The PDK used here is IHP SG13G2 with a modified .lib file: the timing, capacitance and power values were changed, while the .lef, .gds and wire RC files are unchanged. All results below are for the modified .lib, and differ from what the original PDK gives.

$ cat src/rtl/soc_gpio_input_filter.sv
// GPIO pad conditioning: per-pin synchronizer plus optional debounce on a shared sample tick.
// Unfiltered latency SYNC_STAGES+1 edges; filtered adds DEBOUNCE_CNT consecutive mismatching ticks.
module soc_gpio_input_filter #(
  parameter int PORT_COUNT   = 1,
  parameter int SYNC_STAGES  = 2,
  parameter int PRESCALE     = 1000,
  parameter int DEBOUNCE_CNT = 4
) (
  input  logic                    clk,
  input  logic                    res,
  input  logic [32*PORT_COUNT-1:0] pin_in,
  input  logic [32*PORT_COUNT-1:0] filter_en,
  output logic [32*PORT_COUNT-1:0] gpio_in,
  output logic                    sample_tick
);
  localparam int W  = 32 * PORT_COUNT;
  localparam int PW = (PRESCALE > 1) ? $clog2(PRESCALE) : 1;
  localparam int CW = $clog2(DEBOUNCE_CNT + 1);
  localparam logic [PW-1:0] PS_LAST  = PW'(PRESCALE - 1);
  localparam logic [CW-1:0] CNT_LAST = CW'(DEBOUNCE_CNT - 1);

  if (PORT_COUNT < 1 || PORT_COUNT > 16) begin : g_bad_port_count
    $error("soc_gpio_input_filter: PORT_COUNT must be 1..16");
  end
  if (SYNC_STAGES < 2) begin : g_bad_sync_stages
    $error("soc_gpio_input_filter: SYNC_STAGES must be >= 2");
  end
  if (PRESCALE < 1) begin : g_bad_prescale
    $error("soc_gpio_input_filter: PRESCALE must be >= 1");
  end
  if (DEBOUNCE_CNT < 1) begin : g_bad_debounce_cnt
    $error("soc_gpio_input_filter: DEBOUNCE_CNT must be >= 1");
  end

  logic [SYNC_STAGES-1:0][W-1:0] sync_q, sync_d;
  logic [PW-1:0]                 ps_q, ps_d;
  logic                          tick_q, tick_d;
  logic [W-1:0][CW-1:0]          cnt_q, cnt_d;
  logic [W-1:0]                  gpio_q, gpio_d;
  logic [W-1:0]                  sync_out;

  assign sync_out    = sync_q[SYNC_STAGES-1];
  assign gpio_in     = gpio_q;
  assign sample_tick = tick_q;

  always_comb begin
    sync_d    = sync_q;
    sync_d[0] = pin_in;
    for (int s = 1; s < SYNC_STAGES; s++) begin
      sync_d[s] = sync_q[s-1];
    end
  end

  // Tick is registered so it is low in reset even when PRESCALE is 1.
  always_comb begin
    ps_d   = (ps_q == PS_LAST) ? '0 : ps_q + PW'(1);
    tick_d = (ps_d == PS_LAST);
  end

  always_comb begin
    gpio_d = gpio_q;
    cnt_d  = cnt_q;
    for (int i = 0; i < W; i++) begin
      if (!filter_en[i]) begin
        gpio_d[i] = sync_out[i];
        cnt_d[i]  = '0;
      end else if (tick_q) begin
        if (sync_out[i] == gpio_q[i]) begin
          cnt_d[i] = '0;
        end else if (cnt_q[i] == CNT_LAST) begin
          gpio_d[i] = sync_out[i];
          cnt_d[i]  = '0;
        end else begin
          cnt_d[i] = cnt_q[i] + CW'(1);
        end
      end
    end
  end

  always_ff @(posedge clk) begin
    if (!res) begin
      sync_q <= '0;
      ps_q   <= '0;
      tick_q <= 1'b0;
      cnt_q  <= '0;
      gpio_q <= '0;
    end else begin
      sync_q <= sync_d;
      ps_q   <= ps_d;
      tick_q <= tick_d;
      cnt_q  <= cnt_d;
      gpio_q <= gpio_d;
    end
  end

endmodule

$ cat config.mk
export PLATFORM = ihp-sg13g2
export DESIGN_NAME = soc_gpio_input_filter
export DESIGN_NICKNAME = d
export VERILOG_FILES = /design/src/rtl/soc_gpio_input_filter.sv
export SDC_FILE = /design/constraint.sdc
export NUM_CORES = 1
export LEC_CHECK = 0
export ABC_AREA = 1
export BUFFER_PORTS_ARGS = -buffer_cell sg13g2_buf_1
export CAP_MARGIN = 20
export CORE_MARGIN = 22
export CORE_UTILIZATION = 58
export DETAILED_ROUTE_END_ITERATION = 8
export LIB_FILES = /design/modified/sg13g2_stdcell_typ_1p20V_25C.lib
export PLACE_DENSITY = 0.82
export SLEW_MARGIN = 25
export SYNTH_ARGS = -nofsm -noshare
export SYNTH_HDL_FRONTEND = slang
export SYNTH_SLANG_ARGS = --single-unit
$ cat constraint.sdc
create_clock -name clk -period 1 [get_ports clk]
set_input_delay 0.05 -clock clk [delete_from_list [all_inputs] [get_ports clk]]
set_output_delay 0.05 -clock clk [all_outputs]
set_load 0.02 [all_outputs]
$ cat ihp-sg13g2_excerpts/config.mk
# Excerpt of ihp-sg13g2/config.mk
# A value set with ?= is a default, which the design's own settings replace.
export DONT_USE_CELLS += \
sg13g2_lgcp_1 \
sg13g2_sighold \
sg13g2_slgcp_1 \
sg13g2_dfrbp_2
export IO_PLACER_V ?= Metal2
export IO_PLACER_H ?= Metal3
export CORE_MARGIN ?= 17.5
export PLACE_DENSITY ?= 0.65
export MIN_ROUTING_LAYER    ?= Metal2
export MAX_ROUTING_LAYER    ?= Metal5
$ cat ihp-sg13g2_excerpts/tech.lef
# Excerpt of ihp-sg13g2/lef/sg13g2_tech.lef
LAYER Metal2
  TYPE ROUTING ;
  DIRECTION VERTICAL ;
  PITCH 0.48 ;
  WIDTH 0.20 ;
END Metal2
LAYER Metal3
  TYPE ROUTING ;
  DIRECTION HORIZONTAL ;
  PITCH 0.42 ;
  WIDTH 0.20 ;
END Metal3
LAYER Metal4
  TYPE ROUTING ;
  DIRECTION VERTICAL ;
  PITCH 0.48 ;
  WIDTH 0.20 ;
END Metal4
LAYER Metal5
  TYPE ROUTING ;
  DIRECTION HORIZONTAL ;
  PITCH 0.42 ;
  WIDTH 0.20 ;
END Metal5
# Excerpt of ihp-sg13g2/lef/sg13g2_stdcell.lef
SITE CoreSite
  CLASS CORE ;
  SIZE 0.48 BY 3.78 ;
END CoreSite
$ cat ihp-sg13g2_excerpts/setRC.tcl
# Excerpt of ihp-sg13g2/setRC.tcl
# Resistance in kohm and capacitance in pF, per um of wire. Final timing uses extracted values instead.
set_layer_rc -layer Metal2 -resistance 2.53519E-03 -capacitance 1.69121E-04
set_layer_rc -layer Metal3 -resistance 1.54329E-03 -capacitance 1.82832E-04
set_layer_rc -layer Metal4 -resistance 6.31424E-04 -capacitance 1.66454E-04
set_layer_rc -layer Metal5 -resistance 6.84051E-04 -capacitance 8.57431E-05
set_wire_rc -signal -resistance 2.07259E-03 -capacitance 1.73072E-04
set_wire_rc -clock -resistance 2.48603E-03 -capacitance 1.44812E-04
$ cat ihp-sg13g2_excerpts/modified/cells.lib
/* modified .lib: these are not the original PDK's values */
/* Excerpt of the modified library that the flow read. It holds, for a selection of cell families,
   the type with the most instances after synthesis (run 1). It also covers part of the worst setup
   path after synthesis (run 1). Some of that path's arcs have their delay table, with only the
   index points near the path's slews and loads. The other tables are samples, cut to their first
   index points. Other cells, attributes and tables are omitted. */
/* /design/modified/sg13g2_stdcell_typ_1p20V_25C.lib (modified) */
library (sg13g2_stdcell_typ_1p20V_25C) {
  delay_model : table_lookup;
  capacitive_load_unit (1,pf);
  leakage_power_unit : "1pW";
  time_unit : "1ns";
  voltage_unit : "1V";
  nom_voltage : 1.2;
  power_lut_template (POWER_7x7ds1) {
    variable_1 : input_transition_time;
    variable_2 : total_output_net_capacitance;
  }
  lu_table_template (TIMING_DELAY_7x7ds1) {
    variable_1 : input_net_transition;
    variable_2 : total_output_net_capacitance;
  }
  power_lut_template (passive_POWER_7x1ds1) {
    variable_1 : input_transition_time;
  }
  cell (sg13g2_a21oi_1) {
    area : 9.072;
    cell_leakage_power : 123.635;
    pin (Y) {
      direction : "output";
      function : "!((A1*A2)+B1)";
      max_capacitance : 0.3;
      timing () {
        related_pin : "A1";
        timing_sense : negative_unate;
        timing_type : combinational;
        cell_rise (TIMING_DELAY_7x7ds1) {
          index_1 ("0.0186, 0.0966");
          index_2 ("0.001, 0.0234");
          values ( \
            "0.0389355, 0.148323", \
            "0.0602977, 0.175264" \
          );
        }
      }
      internal_power () {
        related_pin : "B1";
        rise_power (POWER_7x7ds1) {
          index_1 ("0.0186, 0.0966");
          index_2 ("0.001, 0.0234");
          values ( \
            "0.00339536, 0.00407281", \
            "0.00330536, 0.00369602" \
          );
        }
      }
    }
    pin (A1) {
      direction : "input";
      capacitance : 0.00298378;
    }
    pin (A2) {
      direction : "input";
      capacitance : 0.003019;
    }
    pin (B1) {
      direction : "input";
      capacitance : 0.00284951;
    }
  }
  cell (sg13g2_and3_1) {
    area : 12.7008;
    cell_leakage_power : 199.46;
    pin (X) {
      direction : "output";
      function : "(A*B*C)";
      max_capacitance : 0.3;
      timing () {
        related_pin : "A";
        timing_sense : positive_unate;
        timing_type : combinational;
        cell_rise (TIMING_DELAY_7x7ds1) {
          index_1 ("0.0186, 0.0966, 0.174");
          index_2 ("0.001, 0.0234, 0.039");
          values ( \
            "0.100688, 0.185369, 0.234608", \
            "0.136304, 0.221556, 0.271117", \
            "0.162231, 0.249202, 0.298788" \
          );
        }
      }
    }
    pin (A) {
      direction : "input";
      capacitance : 0.00258643;
    }
    pin (B) {
      direction : "input";
      capacitance : 0.0025647;
    }
    pin (C) {
      direction : "input";
      capacitance : 0.00257293;
    }
  }
  cell (sg13g2_buf_2) {
    area : 9.072;
    cell_leakage_power : 152.498;
    pin (X) {
      direction : "output";
      function : "A";
      max_capacitance : 0.6;
      timing () {
        related_pin : "A";
        timing_sense : positive_unate;
        timing_type : combinational;
        cell_rise (TIMING_DELAY_7x7ds1) {
          index_1 ("0.0186, 0.0966, 0.174, 0.3294");
          index_2 ("0.001, 0.0468");
          values ( \
            "0.067282, 0.151442", \
            "0.11221, 0.197668", \
            "0.14128, 0.228515", \
            "0.18335, 0.27566" \
          );
        }
      }
    }
    pin (A) {
      direction : "input";
      capacitance : 0.00298596;
    }
  }
  cell (sg13g2_dfrbpq_1) {
    area : 48.9888;
    cell_leakage_power : 398.202;
    pin (Q) {
      direction : "output";
      function : "IQ";
      max_capacitance : 0.3;
      timing () {
        related_pin : "CLK";
        timing_sense : non_unate;
        timing_type : rising_edge;
        cell_rise (TIMING_DELAY_7x7ds1) {
          index_1 ("0.0186, 0.0966");
          index_2 ("0.001, 0.0234, 0.039, 0.0648");
          values ( \
            "0.131302, 0.186107, 0.222492, 0.282863", \
            "0.162862, 0.21815, 0.254633, 0.314703" \
          );
        }
      }
    }
    pin (CLK) {
      direction : "input";
      capacitance : 0.00274198;
      internal_power () {
        rise_power (passive_POWER_7x1ds1) {
          index_1 ("0.0186, 0.0966");
          values ( \
            "0.0165702, 0.0159907" \
          );
        }
      }
    }
    pin (D) {
      direction : "input";
      capacitance : 0.00140542;
    }
    pin (RESET_B) {
      direction : "input";
      capacitance : 0.00503579;
    }
    ff (IQ,IQN) {
      clear : "RESET_B'";
      clocked_on : "CLK";
      next_state : "D";
    }
  }
  cell (sg13g2_inv_1) {
    area : 5.4432;
    cell_leakage_power : 94.5048;
    pin (Y) {
      direction : "output";
      function : "!(A)";
      max_capacitance : 0.3;
      timing () {
        related_pin : "A";
        timing_sense : negative_unate;
        timing_type : combinational;
        cell_rise (TIMING_DELAY_7x7ds1) {
          index_1 ("0.0186, 0.0966, 0.174");
          index_2 ("0.001, 0.0234, 0.039");
          values ( \
            "0.0148066, 0.0611258, 0.0922586", \
            "0.02868, 0.0917129, 0.124086", \
            "0.0356107, 0.115942, 0.152091" \
          );
        }
      }
    }
    pin (A) {
      direction : "input";
      capacitance : 0.00361299;
    }
  }
  cell (sg13g2_nand3_1) {
    area : 9.072;
    cell_leakage_power : 65.3886;
    pin (Y) {
      direction : "output";
      function : "!(A*B*C)";
      max_capacitance : 0.3;
      timing () {
        related_pin : "A";
        timing_sense : negative_unate;
        timing_type : combinational;
        cell_fall (TIMING_DELAY_7x7ds1) {
          index_1 ("0.0966, 0.174");
          index_2 ("0.001, 0.0234");
          values ( \
            "0.0569249, 0.178006", \
            "0.0702192, 0.20691" \
          );
        }
      }
    }
    pin (A) {
      direction : "input";
      capacitance : 0.00368611;
    }
    pin (B) {
      direction : "input";
      capacitance : 0.00385215;
    }
    pin (C) {
      direction : "input";
      capacitance : 0.00381334;
    }
  }
  cell (sg13g2_nor2_1) {
    area : 7.2576;
    cell_leakage_power : 66.3388;
    pin (Y) {
      direction : "output";
      function : "!(A+B)";
      max_capacitance : 0.3;
      timing () {
        related_pin : "B";
        timing_sense : negative_unate;
        timing_type : combinational;
        cell_rise (TIMING_DELAY_7x7ds1) {
          index_1 ("0.0186, 0.0966");
          index_2 ("0.001, 0.0234");
          values ( \
            "0.0269372, 0.127592", \
            "0.0443219, 0.154423" \
          );
        }
      }
      internal_power () {
        related_pin : "B";
        rise_power (POWER_7x7ds1) {
          index_1 ("0.0186, 0.0966, 0.174");
          index_2 ("0.001, 0.0234");
          values ( \
            "0.00364995, 0.00433264", \
            "0.00351364, 0.00391876", \
            "0.00376543, 0.00388261" \
          );
        }
      }
    }
    pin (A) {
      direction : "input";
      capacitance : 0.00370963;
    }
    pin (B) {
      direction : "input";
      capacitance : 0.00356125;
    }
  }
  cell (sg13g2_nor3_1) {
    area : 9.072;
    pin (Y) {
      direction : "output";
      function : "!(A+B+C)";
      max_capacitance : 0.3;
      timing () {
        related_pin : "B";
        timing_sense : negative_unate;
        timing_type : combinational;
        cell_rise (TIMING_DELAY_7x7ds1) {
          index_1 ("0.0186, 0.0966");
          index_2 ("0.001, 0.0234, 0.039");
          values ( \
            "0.0542099, 0.205325, 0.309266", \
            "0.073327, 0.227159, 0.33138" \
          );
        }
      }
      timing () {
        related_pin : "C";
        timing_sense : negative_unate;
        timing_type : combinational;
        cell_fall (TIMING_DELAY_7x7ds1) {
          index_1 ("0.0186, 0.0966");
          index_2 ("0.001, 0.0234");
          values ( \
            "0.0181367, 0.0557133", \
            "0.0360418, 0.0907767" \
          );
        }
      }
    }
    pin (A) {
      direction : "input";
      capacitance : 0.0036734;
    }
    pin (B) {
      direction : "input";
      capacitance : 0.00368716;
    }
    pin (C) {
      direction : "input";
      capacitance : 0.00353649;
    }
  }
  cell (sg13g2_o21ai_1) {
    area : 9.072;
    cell_leakage_power : 94.98;
    pin (Y) {
      direction : "output";
      function : "!((A1+A2)*B1)";
      max_capacitance : 0.3;
      timing () {
        related_pin : "A1";
        timing_sense : negative_unate;
        timing_type : combinational;
        cell_rise (TIMING_DELAY_7x7ds1) {
          index_1 ("0.0186, 0.0966, 0.174");
          index_2 ("0.001, 0.0234");
          values ( \
            "0.0661731, 0.221391", \
            "0.0943948, 0.253472", \
            "0.112745, 0.280927" \
          );
        }
      }
    }
    pin (A1) {
      direction : "input";
      capacitance : 0.00458531;
    }
    pin (A2) {
      direction : "input";
      capacitance : 0.00454322;
    }
    pin (B1) {
      direction : "input";
      capacitance : 0.0043651;
    }
  }
  cell (sg13g2_tiehi) {
    area : 7.2576;
    cell_leakage_power : 42.3883;
    pin (L_HI) {
      direction : "output";
      function : "1";
    }
  }
  cell (sg13g2_xnor2_1) {
    area : 14.5152;
    cell_leakage_power : 173.343;
    pin (Y) {
      direction : "output";
      function : "!(A^B)";
      max_capacitance : 0.3;
      timing () {
        related_pin : "A";
        timing_sense : non_unate;
        timing_type : combinational;
        cell_rise (TIMING_DELAY_7x7ds1) {
          index_1 ("0.0186, 0.0966, 0.174");
          index_2 ("0.001, 0.0234, 0.039");
          values ( \
            "0.0440608, 0.150996, 0.223841", \
            "0.0663696, 0.177052, 0.250192", \
            "0.0802282, 0.199557, 0.273329" \
          );
        }
      }
    }
    pin (A) {
      direction : "input";
      capacitance : 0.00668993;
    }
    pin (B) {
      direction : "input";
      capacitance : 0.00605509;
    }
  }
}
Results with the modified .lib:
# ---- Word-level counts from Yosys, hierarchy flattened
# Index checks and enable logic that the tools add are counted.
dict set report totals {
  regBits 203
}
dict set report classes {
  n_addsub 33
  eq_ne 162
  muxes 193
  n_reduce_logical 64
}
# op count
set ops {}
lappend ops {{two-way mux 3 bit} 64}
lappend ops {{two-way mux 1 bit} 128}
lappend ops {{!= test 2 x 1 -> 1 bit (second input constant)} 64}
lappend ops {{adder 3 x 1 -> 3 bit (second input constant)} 32}
lappend ops {{== test 3 x 2 -> 1 bit (second input constant)} 32}
lappend ops {{AND reduction 3 bit} 32}
lappend ops {{!= test 2 bit (second input constant)} 32}
lappend ops {{AND reduction 2 bit} 32}
lappend ops {{== test 1 bit} 32}
lappend ops {{== test 10 bit (second input constant)} 2}
lappend ops {{adder 10 x 1 -> 10 bit (second input constant)} 1}
lappend ops {{two-way mux 10 bit} 1}

# ---- Logic depth before layout (Yosys ltp)
# Gate-level depths: netlist (run 1).
dict set report logic_depth {
  ltp_word 5
  ltp_mapped 10
  depth_no_buf 10
}

# ---- Least setup slack after synthesis (run 1)
# No wires, ideal clock.
dict set report synth_path {
  path_type {flip-flop to flip-flop}
  start {register tick_q, in the netlist sample_tick}
  end {register gpio_q[10], in the netlist gpio_in[10]}
  t_arrival_ns 0.811
  t_required_ns 0.896
  setup_slack_ns 0.085
  path_stages_with_launch 7
  path_cell_list {dfrbpq_1 -> buf_2 -> buf_2 -> nand3_1 -> nor2_1 -> nor3_1 -> nor3_1}
}
dict set report synth_via {
  elab_chain_len 2
}
# item line
set synth_rtl {}
lappend synth_rtl {{start, declared} 37} ;# logic tick_q, tick_d;
lappend synth_rtl {{start signal, assigned} 90} ;# tick_q <= tick_d;
lappend synth_rtl {{!= test 2 x 1 -> 1 bit (no line)} --}
lappend synth_rtl {{AND reduction 3 bit (no line)} --}
lappend synth_rtl {{end signal, assigned} 92} ;# gpio_q <= gpio_d;
lappend synth_rtl {{end, declared} 39} ;# logic [W-1:0] gpio_q, gpio_d;
# Every way passes these cells.
# A chain may end at the register's enable or synchronous reset.

# ---- Worst setup path in the final report (run 1)
dict set report layout_path {
  start {register tick_q, in the netlist sample_tick}
  end {register gpio_q[11], in the netlist gpio_in[11]}
}
# The elaborated chain is that of the path after synthesis.

# ---- Cells and area after synthesis (run 1), for the excerpt's cell types
# lib_cell count total_area_um2
set synth_cell_usage {}
lappend synth_cell_usage {dfrbpq_1 203 9944.7}
lappend synth_cell_usage {nor2_1 169 1226.5}
lappend synth_cell_usage {nor3_1 103 934.4}
lappend synth_cell_usage {inv_1 69 375.6}
lappend synth_cell_usage {a21oi_1 59 535.2}
lappend synth_cell_usage {nand3_1 45 408.2}
lappend synth_cell_usage {xnor2_1 27 391.9}
lappend synth_cell_usage {buf_2 19 172.4}
lappend synth_cell_usage {and3_1 6 76.2}
lappend synth_cell_usage {o21ai_1 6 54.4}
lappend synth_cell_usage {tiehi 1 7.3}
lappend synth_cell_usage {{types not in the excerpt (16)} 204 1877.7}
lappend synth_cell_usage {{all cells} 911 16004.6}

# ---- Slew, load and delay along the worst setup path after synthesis (run 1)
# No wires, ideal clock.
dict set report synth_launch {
  path_type {flip-flop to flip-flop}
  launch_clock_arrival_ns 0.0000
}
# lib_cell arc edge_in_out input_slew_ns fanout output_load_pF arc_delay_ns t_out_ns
set synth_path_arcs {}
lappend synth_path_arcs {dfrbpq_1 {CLK -> Q} {rise -> rise} 0.0000 4 0.0298 0.1933 0.1933}
lappend synth_path_arcs {buf_2 {A -> X} {rise -> rise} 0.1080 10 0.0344 0.1790 0.3722}
lappend synth_path_arcs {buf_2 {A -> X} {rise -> rise} 0.0978 10 0.0373 0.1805 0.5527}
lappend synth_path_arcs {nand3_1 {A -> Y} {rise -> fall} 0.1041 2 0.0072 0.0921 0.6448}
lappend synth_path_arcs {nor2_1 {B -> Y} {fall -> rise} 0.0781 2 0.0073 0.0704 0.7152}
lappend synth_path_arcs {nor3_1 {C -> Y} {rise -> fall} 0.0665 1 0.0037 0.0349 0.7502}
lappend synth_path_arcs {nor3_1 {B -> Y} {fall -> rise} 0.0340 1 0.0014 0.0607 0.8108}
dict set report synth_path_end {
  t_arrival_ns 0.8108
  t_required_ns 0.8956
  setup_slack_ns 0.0848
}

Results with the modified .lib:
==> results list, run 1 <==
- Number of I/O port buffers: 98
- In this run, the number of DRC markers left after iteration 0 of detailed routing was 262.
- Num ports: 99
- IR analysis of the VDD net gives a maximum drop of 10.81 mV.
- The most numerous cell type found on the critical path is sg13g2_nor3_1.
- Fin util: 79.27%
* Sequential group share of total power: 65.4%
- Fin Hold WS: 0.04165 ns
* Final HPWL DP: 19640 µm
- Combinational logic is responsible for 4.2% of the overall power.
* Average wire per cell in the routed design: 20.09 µm
* Length in cells of the worst reg-to-reg path: 7
- For this configuration, the core starts out at a cell density of 59.46%.
* Cell with the largest stage delay on the worst path: sg13g2_dfrbpq_2
* Remaining routing DRC violations: 0
- The flow ran to the end, and the final reports show no timing, DRC or antenna violations.
- Summed over all cells, the static leakage comes to 397.9 nW.
- Crit path largest cell delay: 0.17 ns
* Maximum operating frequency: 1049 MHz
- The clock passes through at most 3 buffers.
- Using the TritonRoute via totals, the vias-per-cell ratio works out to 5.094.
* Remaining antenna violation count: 0
* Dpl cells: 1254
- Setup total negative slack on the finished layout was measured at 0 ns.
- Min Clock Period, post-route: 0.9531 ns
- Post-layout instance area: 21340 µm²
- The first global-routing pass estimated 44250 µm of wire.
- Setup slack on the critical path of the routed design comes to 0.04693 ns.
* Worst setup path startpoint: sample_tick$_SDFF_PN0_
* Initial antenna violation count: 0
* Least-Margin Pin Slew: 0.2096 ns
* Total global routing overflow: 0
- The pre-antenna-repair detailed-routing pass consisted of 5 iterations.
- Detailed routing inserted a total of 6902 vias.
* Nature of the critical path startpoint: flop
- The worst setup path is captured at a flop.
- The number of antenna diodes in the final layout is 0.
- Class of the tightest hold or removal check: primary input to flop
- Excluding fillers, the count of instances in the completed layout stands at 1355.
- In this run the number of H-tree levels came out at 2.
- Across the routed clock network, the largest skew measured is 0.005520 ns.
- Post-place setup slack: -0.06546 ns
- Critical Path, Cell by Cell: buf_8 -> buf_4 -> buf_2 -> nand3_1 -> nor2_2 -> nor3_1 -> nor3_1
- Core outline area: 26920 µm²
- For this run, the number of Yosys warnings is 1.
- Sequential cell area fraction in the yosys report: 62.14%
- Clock tree synthesis inserted a total of 31 buffers.
- Unrepaired setup endpoints after global routing: yes
* Max-cap violation count: 0
- Worst-path fanout max: 5
- The critical path is of the flop to flop type.
- Routability-driven placement finished with a final weighted congestion of 0.5283.
- The die is 210.1 µm wide.
- CTS saw 203 sinks.
- After filler insertion, the fill cell instance count of the layout stands at 1014.
* Distinct cells, synth: 27
- Among all flip-flop cells after synthesis, the most frequent one is sg13g2_dfrbpq_1.
* Remaining max-slew budget at the tightest pin: 91.64%
* Height of the die: 210.1 µm
- In this run the critical register-to-register path is captured at gpio_in[11]$_SDFFE_PN0P_.
- Following the worst setup path forward leads to its endpoint at gpio_in[11]$_SDFFE_PN0P_.
* Area grow syn2layout: 33.32%
- The internal power of the cells totals 22.86 mW.
- Maximum number of pins on one net before global-route repair: 9
- Worst-Skew Late Latency: 0.38 ns
* Startpoint of the lowest-slack register-to-register path: sample_tick$_SDFF_PN0_
* Number of global-route vias before repair: 7123
- Power density of the placed cells: 1208 nW/µm²
- Switching part of the total: 11.31%
- Synthesis-stage register bit count: 203
- Number of rows created at floorplan: 43
* Routed WL: 27220 µm
- Cells with a size suffix above 1 make up 5.978% of the layout.
- Each instance of the synthesized netlist takes up on average 17.57 µm².
- The cell area that synthesis handed to floorplanning was 16000 µm².
* Instance count of the mapped netlist: 911
* Clock transition at the registers of the reported paths: 0.03 ns
- Summed over all instances, the cell type with the most area after synthesis is sg13g2_dfrbpq_1.
* Required time of the critical path: 1.27 ns
- Final #Nets: 1420
* Clk network pwr share: 30.4%
* Total die area: 44150 µm²
- After detailed placement, the total cell area comes to 18700 µm².
* Fin. max-slew vios: 0
- The worst path uses 95.31% of the clock period.
* Top area cells in the synthesized netlist: sg13g2_dfrbpq_1, sg13g2_nor2_1, sg13g2_nor2b_1
* Pins over their fanout limit: 0
- Num tapcells: 0
- Clk Tree Root Cell: sg13g2_buf_8
- Share of the synthesized area in the top cell type: 62.14%
* Total power: 25.78 mW
- Power spent charging and discharging nets: 2.916 mW
- Data arrival, critical path: 1.23 ns
* Final hold viol count: 0
- Setup violations remaining at the end of the flow were counted as 0.
* Worst reg-to-reg setup slack: 0.05 ns
- Global-route usage over all layers: 8.297%
- TritonCTS built the clock tree.
[cell families (layout without fill, tap and decap cells)]
family / after synthesis / after routing / share of synthesized area [%]
other: 1 / 203 / 0.04535
AO/OA/AOI/OAI: 73 / 73 / 4.273
AND/OR/NAND/NOR: 502 / 502 / 26.44
buffers and inverters: 99 / 341 / 4.115
XOR/XNOR: 33 / 33 / 2.993
flip-flops: 203 / 203 / 62.14
[cells in the mapped netlist (2+ instances only)]
cell	number
sg13g2_nand3b_1	4
sg13g2_buf_1	8
sg13g2_nor2b_1	119
sg13g2_dfrbpq_1	203
sg13g2_nand3_1	45
sg13g2_xnor2_1	27
sg13g2_a22oi_1	6
sg13g2_and2_1	2
sg13g2_buf_2	19
sg13g2_nor4_1	5
sg13g2_nand2_1	43
sg13g2_buf_4	2
sg13g2_nor3_1	103
sg13g2_nor2_1	169
sg13g2_a21oi_1	59
sg13g2_a221oi_1	2
sg13g2_o21ai_1	6
sg13g2_xor2_1	6
sg13g2_inv_1	69
sg13g2_and3_1	6
sg13g2_nor2_2	2
[per-layer routing]
layer | track usage (%) | routed length, µm | vias up
Metal5 | 0 | 0 | -
Metal2 | 22.68 | 16140 | 2961
Metal1 | - | - | 3809
Metal4 | 0.1901 | 814 | 0
Metal3 | 11.62 | 10270 | 132
[power groups by stage]
stage / registers, mW / logic (mW) / clock network, mW
6_report: 16.9 / 1.09 / 7.84
5_1_grt: 16.9 / 1.18 / 8.21
4_1_cts: 16.9 / 1.06 / 7.92
3_5_place_dp: 17.0 / 0.870 / 0
3_3_place_gp: 17.0 / 0.850 / 0
2_1_floorplan: 17.0 / 0.574 / 0
[layout by cell type, fill, tap and decap left out, types with 6 or more instances in the layout]
master and n:
sg13g2_nor3_1 103, sg13g2_xor2_1 6, sg13g2_dfrbpq_1 202, sg13g2_nand3_1 45, sg13g2_and3_1 6, sg13g2_o21ai_1 6, sg13g2_nor2b_1 119, sg13g2_buf_2 13
sg13g2_dlygate4sd3_1 64, sg13g2_tiehi 203, sg13g2_xnor2_1 27, sg13g2_buf_16 30, sg13g2_nand2_1 43, sg13g2_a21oi_1 59, sg13g2_nor2_1 165, sg13g2_nor2_2 6
sg13g2_a22oi_1 6, sg13g2_buf_1 138, sg13g2_inv_1 68, sg13g2_buf_8 24
[worst min path at each step]
stage                     startpoint  depth (start not counted)               endpoint
after CTS                        res                          4     ps_q[2]$_SDFF_PN0_
after global placement    pin_in[18]                          2  sync_d[50]$_SDFF_PN0_
after global routing             res                          4     ps_q[2]$_SDFF_PN0_
final                            res                          4     ps_q[2]$_SDFF_PN0_
after detailed placement  pin_in[23]                          2  sync_d[55]$_SDFF_PN0_
after floorplan                  res                          2     ps_q[2]$_SDFF_PN0_
[final cells by class]
| type | instances | area, µm² | area share [%] |
|---|---|---|---|
| flip-flops and latches | 203 | 9947 | 46.62 |
| multi-input cells | 608 | 5409 | 25.35 |
| repair buffers | 238 | 2732 | 12.81 |
| tie cells | 203 | 1473 | 6.905 |
| clock buffers | 33 | 1388 | 6.505 |
| inverters | 69 | 377.4 | 1.769 |
| clock inverters | 1 | 10.89 | 0.05102 |
[what timing repair did]
item	CTS	global route
hold buffers	64	0
endpoints found under the setup margin	2	19
setup buffers	2	3
endpoints found under the hold margin	160	0
gates resized for setup	12	17
[state kept, by name, indices dropped and copies added (netlist names)]
name,flops
ps_q,10
sync_out,32
sample_tick,1
gpio_in,32
cnt_q,96
sync_d,32
[worst max-delay path, delay by kind of cell, from the launching register on]
family | cells | cell delay [ns]
buffers and inverters | 3 | 0.37
AND/OR/NAND/NOR | 4 | 0.31
flip-flops | 1 | 0.17
No activity file was read; power rests on OpenSTA's default activity.
==> run 2: changes to the inputs <==
Settings changed: PLACE_DENSITY 0.82 to not set, PLACE_DENSITY_LB_ADDON set to 0.08.
Results with the modified .lib:
==> results list, run 2 (synthesis results as in run 1) <==
- Worst-path fanout max: 5 (unchanged)
* Routed WL: 25710 µm (was 27220 µm)
* Post-place setup slack: -0.03453 ns (was -0.06546 ns)
- Num tapcells: 0 (unchanged)
* Ratio of cells with drive above 1 in the final layout: 5.817% (was 5.978%)
- Power density of the placed cells: 1215 nW/µm² (was 1208 nW/µm²)
- Clk_skew: 0.008482 ns (was 0.005520 ns)
- Max-cap violation count: 0 (unchanged)
* Starting density of the core: 59.46% (unchanged)
- The number of sinks driven by the clock tree was 203 (unchanged).
* Height of the die: 210.1 µm (unchanged)
- The worst endpoint data arrival time is 1.25 ns (was 1.23 ns).
- Internal power of the cells: 22.85 mW (was 22.86 mW)
- The wire length of the first global-routing pass is 41360 µm (was 44250 µm).
* Remaining max-slew budget at the tightest pin: 91.06% (was 91.64%)
- Clock transition at the registers of the reported paths: 0.03 ns (about the same)
* Weighted congestion reported at the end of routability-driven placement: 0.5318 (was 0.5283)
* Num CTS Buffers: 31 (unchanged)
* Logic gate share of total power: 4.1% (was 4.2%)
- The peak-usage layer in the global routing report was Metal2 (unchanged).
- Crit path largest cell delay: 0.18 ns (was 0.17 ns)
- Metal4 usage in global routing: 0.02001% (was 0.1901%)
- DR vias/cell: 4.948 (was 5.094)
- Most frequent standard cell in the layout excluding fill and tap cells: sg13g2_tiehi (unchanged)
- Metal2 Track Usage GR: 20.84% (was 22.68%)
* Via count: 6635 (was 6902)
- Result of the run: completed (unchanged)
- Min Clock Period, post-route: 0.9605 ns (was 0.9531 ns)
- Num ports: 99 (unchanged)
- The number of failing hold endpoints at the final stage came to 0 (unchanged).
- The total leakage power was 395.8 nW (was 397.9 nW).
- The overall die area came to 44150 µm² (unchanged).
- Class of the tightest hold or removal check: primary input to flop (unchanged)
- Dpl cells: 1236 (was 1254)
- The count of antenna diodes in the layout came to 0 (unchanged).
- Fin. max-slew vios: 0 (unchanged)
- Routing usage on Metal3: 11.25% (was 11.62%)
- First-pass iteration count of the detailed router: 5 (unchanged)
- The TritonCTS clock tree was done (unchanged).
* Power spent charging and discharging nets: 2.890 mW (was 2.916 mW)
- Switching part of the total: 11.23% (was 11.31%)
- The count of fill cells added during filler insertion came to 1055 (was 1014).
* Remaining antenna violation count: 0 (unchanged)
- Pins over their fanout limit: 0 (unchanged)
- Initial antenna violation count: 0 (unchanged)
- The sequential share of power came to 65.5% (was 65.4%).
- CP top delay family: simple AND/OR/NAND/NOR gates (was buffers and inverters)
- Final HPWL DP: 18640 µm (was 19640 µm)
- The nature of the critical path startpoint is a flop (unchanged).
* Iter 0 DRT Violations: 215 (was 262)
* Final #Nets: 1406 (was 1420)
- Total global routing overflow: 0 (unchanged)
- Critical Path, Cell by Cell: nand3_1 -> nor3_2 -> nand3_1 -> nor2b_2 -> nor2_1 -> nor2_2 -> nand2_2 -> nor2_2 (was buf_8 -> buf_4 -> buf_2 -> nand3_1 -> nor2_2 -> nor3_1 -> nor3_1)
- Highest-count cells in the layout ignoring fill and taps: sg13g2_tiehi, sg13g2_dfrbpq_1, sg13g2_nor2_1, sg13g2_buf_1, sg13g2_nor2b_1 (unchanged).
- The maximum clock frequency is 1041 MHz (was 1049 MHz).
* Area grow syn2layout: 32.39% (was 33.32%)
* Maximum number of pins on one net before global-route repair: 9 (unchanged)
* Total setup violations reported at the end of the flow: 0 (unchanged)
- Finished Layout Cells: 1341 (was 1355)
- Required time of the critical path: 1.29 ns (was 1.27 ns)
- The count of unresolved DRC violations after routing came to 0 (unchanged).
- The worst hold slack after final layout came to 0.04667 ns (was 0.04165 ns).
* Class of the most critical setup path: flop to flop (unchanged)
- The clock share of power is 30.4% (about the same).
- The CTS H-tree depth came to 2 (unchanged).
* Unrepaired setup endpoints after global routing: yes (unchanged)
* Worst vdd rail ir drop: 16.50 mV (was 10.81 mV)
- The final routed wire length divided by cell count was 19.17 µm (was 20.09 µm).
- The worst-case clock buffer depth came to 3 (unchanged).
* Share of the clock period used by the worst path: 96.05% (was 95.31%)
- The core footprint came to 26920 µm² (unchanged).
* Die width: 210.1 µm (unchanged)
- The count of buffers from port buffering was 98 (unchanged).
- The root buffer cell is sg13g2_buf_8 (unchanged).
- Top reg by flops: cnt_q (unchanged)
- Minimum setup slack in the final design: 0.03954 ns (was 0.04693 ns)
- The aggregate negative setup slack was 0 ns (unchanged).
- Worst-Skew Late Latency: 0.39 ns (was 0.38 ns)
- The number of flip-flops under the largest register name came to 96 (unchanged).
- The global-route usage over all layers was 7.752% (was 8.297%).
- CP bufs+invs: 0 (was 3)
- The actual slew at the worst max-slew pin was 0.2242 ns (was 0.2096 ns).
- The number of placement rows was 43 (unchanged).
- The critical path's slowest cell is sg13g2_dfrbpq_2 (unchanged).
- The endpoint kind of the worst setup timing path is a flop (unchanged).
- Number of global-route vias before repair: 6847 (was 7123)
==> run 2: timing repair <==
item                                   CTS  global route
pin swaps                                0             3
gates resized for setup                  6            10
hold buffers                            64             0
setup buffers                            0             7
setup endpoints to repair                3            22
endpoints found under the hold margin  160             0
==> run 2: per-stage QoR <==
step	util (%)	total power, mW	area, µm²
after global routing	78.72	26.21	21190
after detailed placement	69.05	17.87	18580
after CTS	78.25	25.80	21060
after floorplan	-	17.62	17470
after global placement	69.05	17.85	18580
final	78.72	25.74	21190
==> run 2: layout make-up <==
cell class	instances	area [µm²]	share of cell area, %
clock buffer	33	1388	6.551
multi-input combinational	608	5405	25.51
timing repair buffer	224	2586	12.20
tie	203	1473	6.953
sequential	203	9948	46.95
clock inverter	1	10.89	0.05138
inverter	69	377.4	1.781
==> run 2: path summary, 6_finish.rpt <==
path                         start                       to  slack [ns]  depth (start not counted)
min reg2reg  sync_d[54]$_SDFF_PN0_  sync_out[22]$_SDFF_PN0_        0.21                          1
max reg2reg     ps_q[0]$_SDFF_PN0_   sample_tick$_SDFF_PN0_        0.04                          8
min                            res       ps_q[2]$_SDFF_PN0_        0.05                          4
max             ps_q[0]$_SDFF_PN0_   sample_tick$_SDFF_PN0_        0.04                          8
==> run 2: worst min-delay path: cells and delay by family <==
family | cells | cell delay, ns
buf+inv | 2 | 0.26
compound gates | 1 | 0.03
simple gates | 1 | 0.06
==> run 2: power groups by stage <==
stage / sequential [mW] / combinational [mW] / clock, mW
after CTS: 16.9 / 1.04 / 7.91
after global routing: 16.9 / 1.15 / 8.19
after detailed placement: 17.0 / 0.850 / 0
after global placement: 17.0 / 0.836 / 0
final: 16.9 / 1.06 / 7.83
after floorplan: 17.0 / 0.574 / 0
==> run 2: per-layer routing <==
layer,routed length [µm],part of all wire (%)
Metal5,0,0
Metal4,383,1.5
Metal3,9836,38
Metal2,15490,60
==> run 3: changes to the inputs <==
Settings changed: CORE_UTILIZATION 58 to 55, SETUP_SLACK_MARGIN set to 0.15, SLEW_MARGIN 25 to 10.
Results with the modified .lib:
==> results list, run 3 (synthesis results as in run 1) <==
- The worst slew margin relative to its limit is 92.61% (was 91.06%).
- The max-fanout violation count is 0 (unchanged).
- Finished Layout Cells: 1371 (was 1341)
- The number of global-route vias before repair is 7021 (was 6847).
- The worst-case clock buffer depth is 3 (unchanged).
- The number of buffer and inverter stages on the critical path was 1 (was 0).
- The detail-routed via count per cell is 4.900 (was 4.948).
* First-pass iteration count of the detailed router: 4 (was 5)
- Cell area reported after detailed placement: 18810 µm² (was 18580 µm²)
- Remaining routing DRC violations: 0 (unchanged)
* Core outline area: 28340 µm² (was 26920 µm²)
* Class of the most critical setup path: flop to flop (unchanged)
- Min Clock Period, post-route: 0.9196 ns (was 0.9605 ns)
- Top reg by flops: cnt_q (unchanged)
- Worst-Skew Late Latency: 0.38 ns (was 0.39 ns)
- Unrepaired setup endpoints after global routing: yes (unchanged)
- Via count: 6718 (was 6635)
- Post-layout instance area: 21710 µm² (was 21190 µm²)
* Max H-tree Level: 2 (unchanged)
- The height of the chip is 214.6 µm (was 210.1 µm).
* Critical Path, Cell by Cell: nand3_1 -> buf_2 -> xnor2_1 -> nand2_1 -> nand2_1 -> nor2_2 -> nand3_1 -> nor2_2 (was nand3_1 -> nor3_2 -> nand3_1 -> nor2b_2 -> nor2_1 -> nor2_2 -> nand2_2 -> nor2_2)
- Maximum operating frequency: 1087 MHz (was 1041 MHz)
- Num CTS Buffers: 31 (unchanged)
- The share of layout cells above drive strength 1 is 9.628% (was 5.817%).
* Worst-path fanout max: 5 (unchanged)
* Total global routing overflow: 0 (unchanged)
* Endpoint of the worst hold path: ps_q[2]$_SDFF_PN0_ (unchanged)
* Final hold viol count: 0 (unchanged)
- The count of antenna diodes in the layout was 0 (unchanged).
* Dpl cells: 1258 (was 1236)
- The worst stage delay on the critical path came to 0.18 ns (about the same).
- Num tapcells: 0 (unchanged)
- The number of placement rows is 44 (was 43).
- The smallest setup slack after layout came to 0.08036 ns (was 0.03954 ns).
- Power density of the placed cells: 1187 nW/µm² (was 1215 nW/µm²)
- The startpoint of the tightest hold check path was res (unchanged).
- Pleak: 443.3 nW (was 395.8 nW)
- Critical Path End Type: flop (unchanged)
* Die width: 214.6 µm (was 210.1 µm)
- Result of the run: completed (unchanged).
- The cell family with the largest share of critical-path delay is simple AND/OR/NAND/NOR gates (unchanged).
- The remaining antenna violation count is 0 (unchanged).
- Clock transition at the registers of the reported paths: 0.03 ns (about the same)
* Number of I/O port buffers: 98 (unchanged)
* Startpoint of the lowest-slack register-to-register path: ps_q[0]$_SDFF_PN0_ (unchanged)
- Global-route usage over all layers: 7.561% (was 7.752%)
- The number of DRC markers in iteration 0 was 256 (was 215).
* Total die area: 46050 µm² (was 44150 µm²)
- Total setup violations reported at the end of the flow: 0 (unchanged)
* Least-Margin Pin Slew: 0.1854 ns (was 0.2242 ns)
- The internal reg-to-reg setup slack came to 0.08 ns (was 0.04 ns).
* Highest-count cells in the layout ignoring fill and taps: sg13g2_tiehi, sg13g2_dfrbpq_1, sg13g2_nor2_1, sg13g2_buf_1, sg13g2_nor2b_1 (unchanged)
- The count of fill cells added during filler insertion was 1132 (was 1055).
- The placer's final routability congestion estimate is 0.5129 (was 0.5318).
* Clk_skew: 0.007445 ns (was 0.008482 ns)
* Reg-to-reg endpoint: sample_tick$_SDFF_PN0_ (unchanged)
* Wire length of the first global-routing pass: 41820 µm (was 41360 µm)
- The number of max-cap violations came to 0 (unchanged).
- The period utilization came to 91.96% (was 96.05%).
- Class of the tightest hold or removal check: primary input to flop (unchanged)
* Maximum number of pins on one net before global-route repair: 9 (unchanged)
- Required time of the critical path: 1.28 ns (was 1.29 ns)
- Nature of the critical path startpoint: flop (unchanged)
- The post-synthesis to final-layout area growth came to 35.68% (was 32.39%).
* Average wire per cell in the routed design: 18.76 µm (was 19.17 µm)
- The cell depth of the worst min-delay path is 4 (unchanged).
- Clock tree from TritonCTS: done (unchanged)
- Data arrival, critical path: 1.20 ns (was 1.25 ns)
- The path depth of the worst reg2reg path came to 8 (unchanged).
- Cell with the largest stage delay on the worst path: sg13g2_dfrbpq_2 (unchanged)
- The initial antenna violation count is 0 (unchanged).
- The initial core utilization came to 56.47% (was 59.46%).
- The number of top-level pins is 99 (unchanged).
- The total routed wirelength came to 25720 µm (was 25710 µm).
- The number of sinks driven by the clock tree was 203 (unchanged).
- Post-place setup slack: -0.003869 ns (was -0.03453 ns)
- The final-stage net count was 1436 (was 1406).
- Most frequent standard cell in the layout excluding fill and tap cells: sg13g2_tiehi (unchanged)
* Flip-flop count of the largest register, all copies and words added: 96 (unchanged)
- The largest vdd supply drop was 11.38 mV (was 16.50 mV).
- Fin. max-slew vios: 0 (unchanged)
- The post-DP HPWL is 18620 µm (was 18640 µm).
- Clk Tree Root Cell: sg13g2_buf_8 (unchanged)
## run 3: changes by cell type in the layout (fill, tap and decap cells not counted), sizes merged
| cell | previous run | this run |
|---|---|---|
| buf | 193 | 223 |
## run 3: how the worst max path moves through the flow
stage                                      start                     end  slack, ns  cells past startpoint
after detailed placement  sample_tick$_SDFF_PN0_  cnt_q[17]$_SDFFE_PN0P_     -0.004                      5
after floorplan           sample_tick$_SDFF_PN0_  cnt_q[12]$_SDFFE_PN0P_       0.13                      5
after global placement    sample_tick$_SDFF_PN0_  cnt_q[17]$_SDFFE_PN0P_       0.06                      5
final                         ps_q[0]$_SDFF_PN0_  sample_tick$_SDFF_PN0_       0.08                      8
after global routing          ps_q[0]$_SDFF_PN0_  sample_tick$_SDFF_PN0_       0.01                      8
after CTS                 sample_tick$_SDFF_PN0_             sample_tick       0.07                      3
## run 3: report_power, final
part           internal [mW]  switching (mW)
clock network           5.48            2.34
registers               16.8          0.0810
logic                  0.639           0.456
## run 3: routing by layer
metal	vias to the layer above	part of all wire, %	GRT usage [%]	wire, µm
Metal1	3835	-	-	-
Metal2	2804	58	19.98	15040
Metal3	79	40	11.27	10340
Metal4	0	1.3	0.009800	335
Metal5	-	0	0	0
## run 3: worst reg2reg max path, stage delays in order (launching register included)
cell and delay, ns:
sg13g2_dfrbpq_2 0.18, sg13g2_nand3_1 0.12, sg13g2_buf_2 0.16, sg13g2_xnor2_1 0.08, sg13g2_nand2_1 0.04, sg13g2_nand2_1 0.06, sg13g2_nor2_2 0.05, sg13g2_nand3_1 0.09
sg13g2_nor2_2 0.04
## run 3: area by class of cell
type | instances | area, µm² | share of cell area, %
clock buffer | 33 | 1388 | 6.392
clock inverter | 1 | 10.89 | 0.05013
inverter | 69 | 379.2 | 1.746
multi-input combinational | 608 | 5510 | 25.38
sequential | 203 | 9950 | 45.82
tie | 203 | 1473 | 6.785
timing repair buffer | 254 | 3003 | 13.83
## run 3: through the flow
step / hold slack (ns) / util [%] / power [mW] / TNS [ns]
floorplan: 0.1193 / - / 17.62 / 0
global placement: 0.1881 / 66.37 / 17.89 / 0
global route: 0.04257 / 76.62 / 26.28 / 0
detailed placement: 0.1892 / 66.37 / 17.91 / -0.005741
CTS: 0.01514 / 75.70 / 25.87 / 0
finish: 0.02808 / 76.62 / 25.77 / 0
## run 3: timing repair
item / CTS / global route
gates resized for setup: 21 / 51
setup buffers: 10 / 5
endpoints found under the hold margin: 160 / 0
setup endpoints to repair: 79 / 102
pin swaps: 6 / 6
hold buffers: 64 / 0
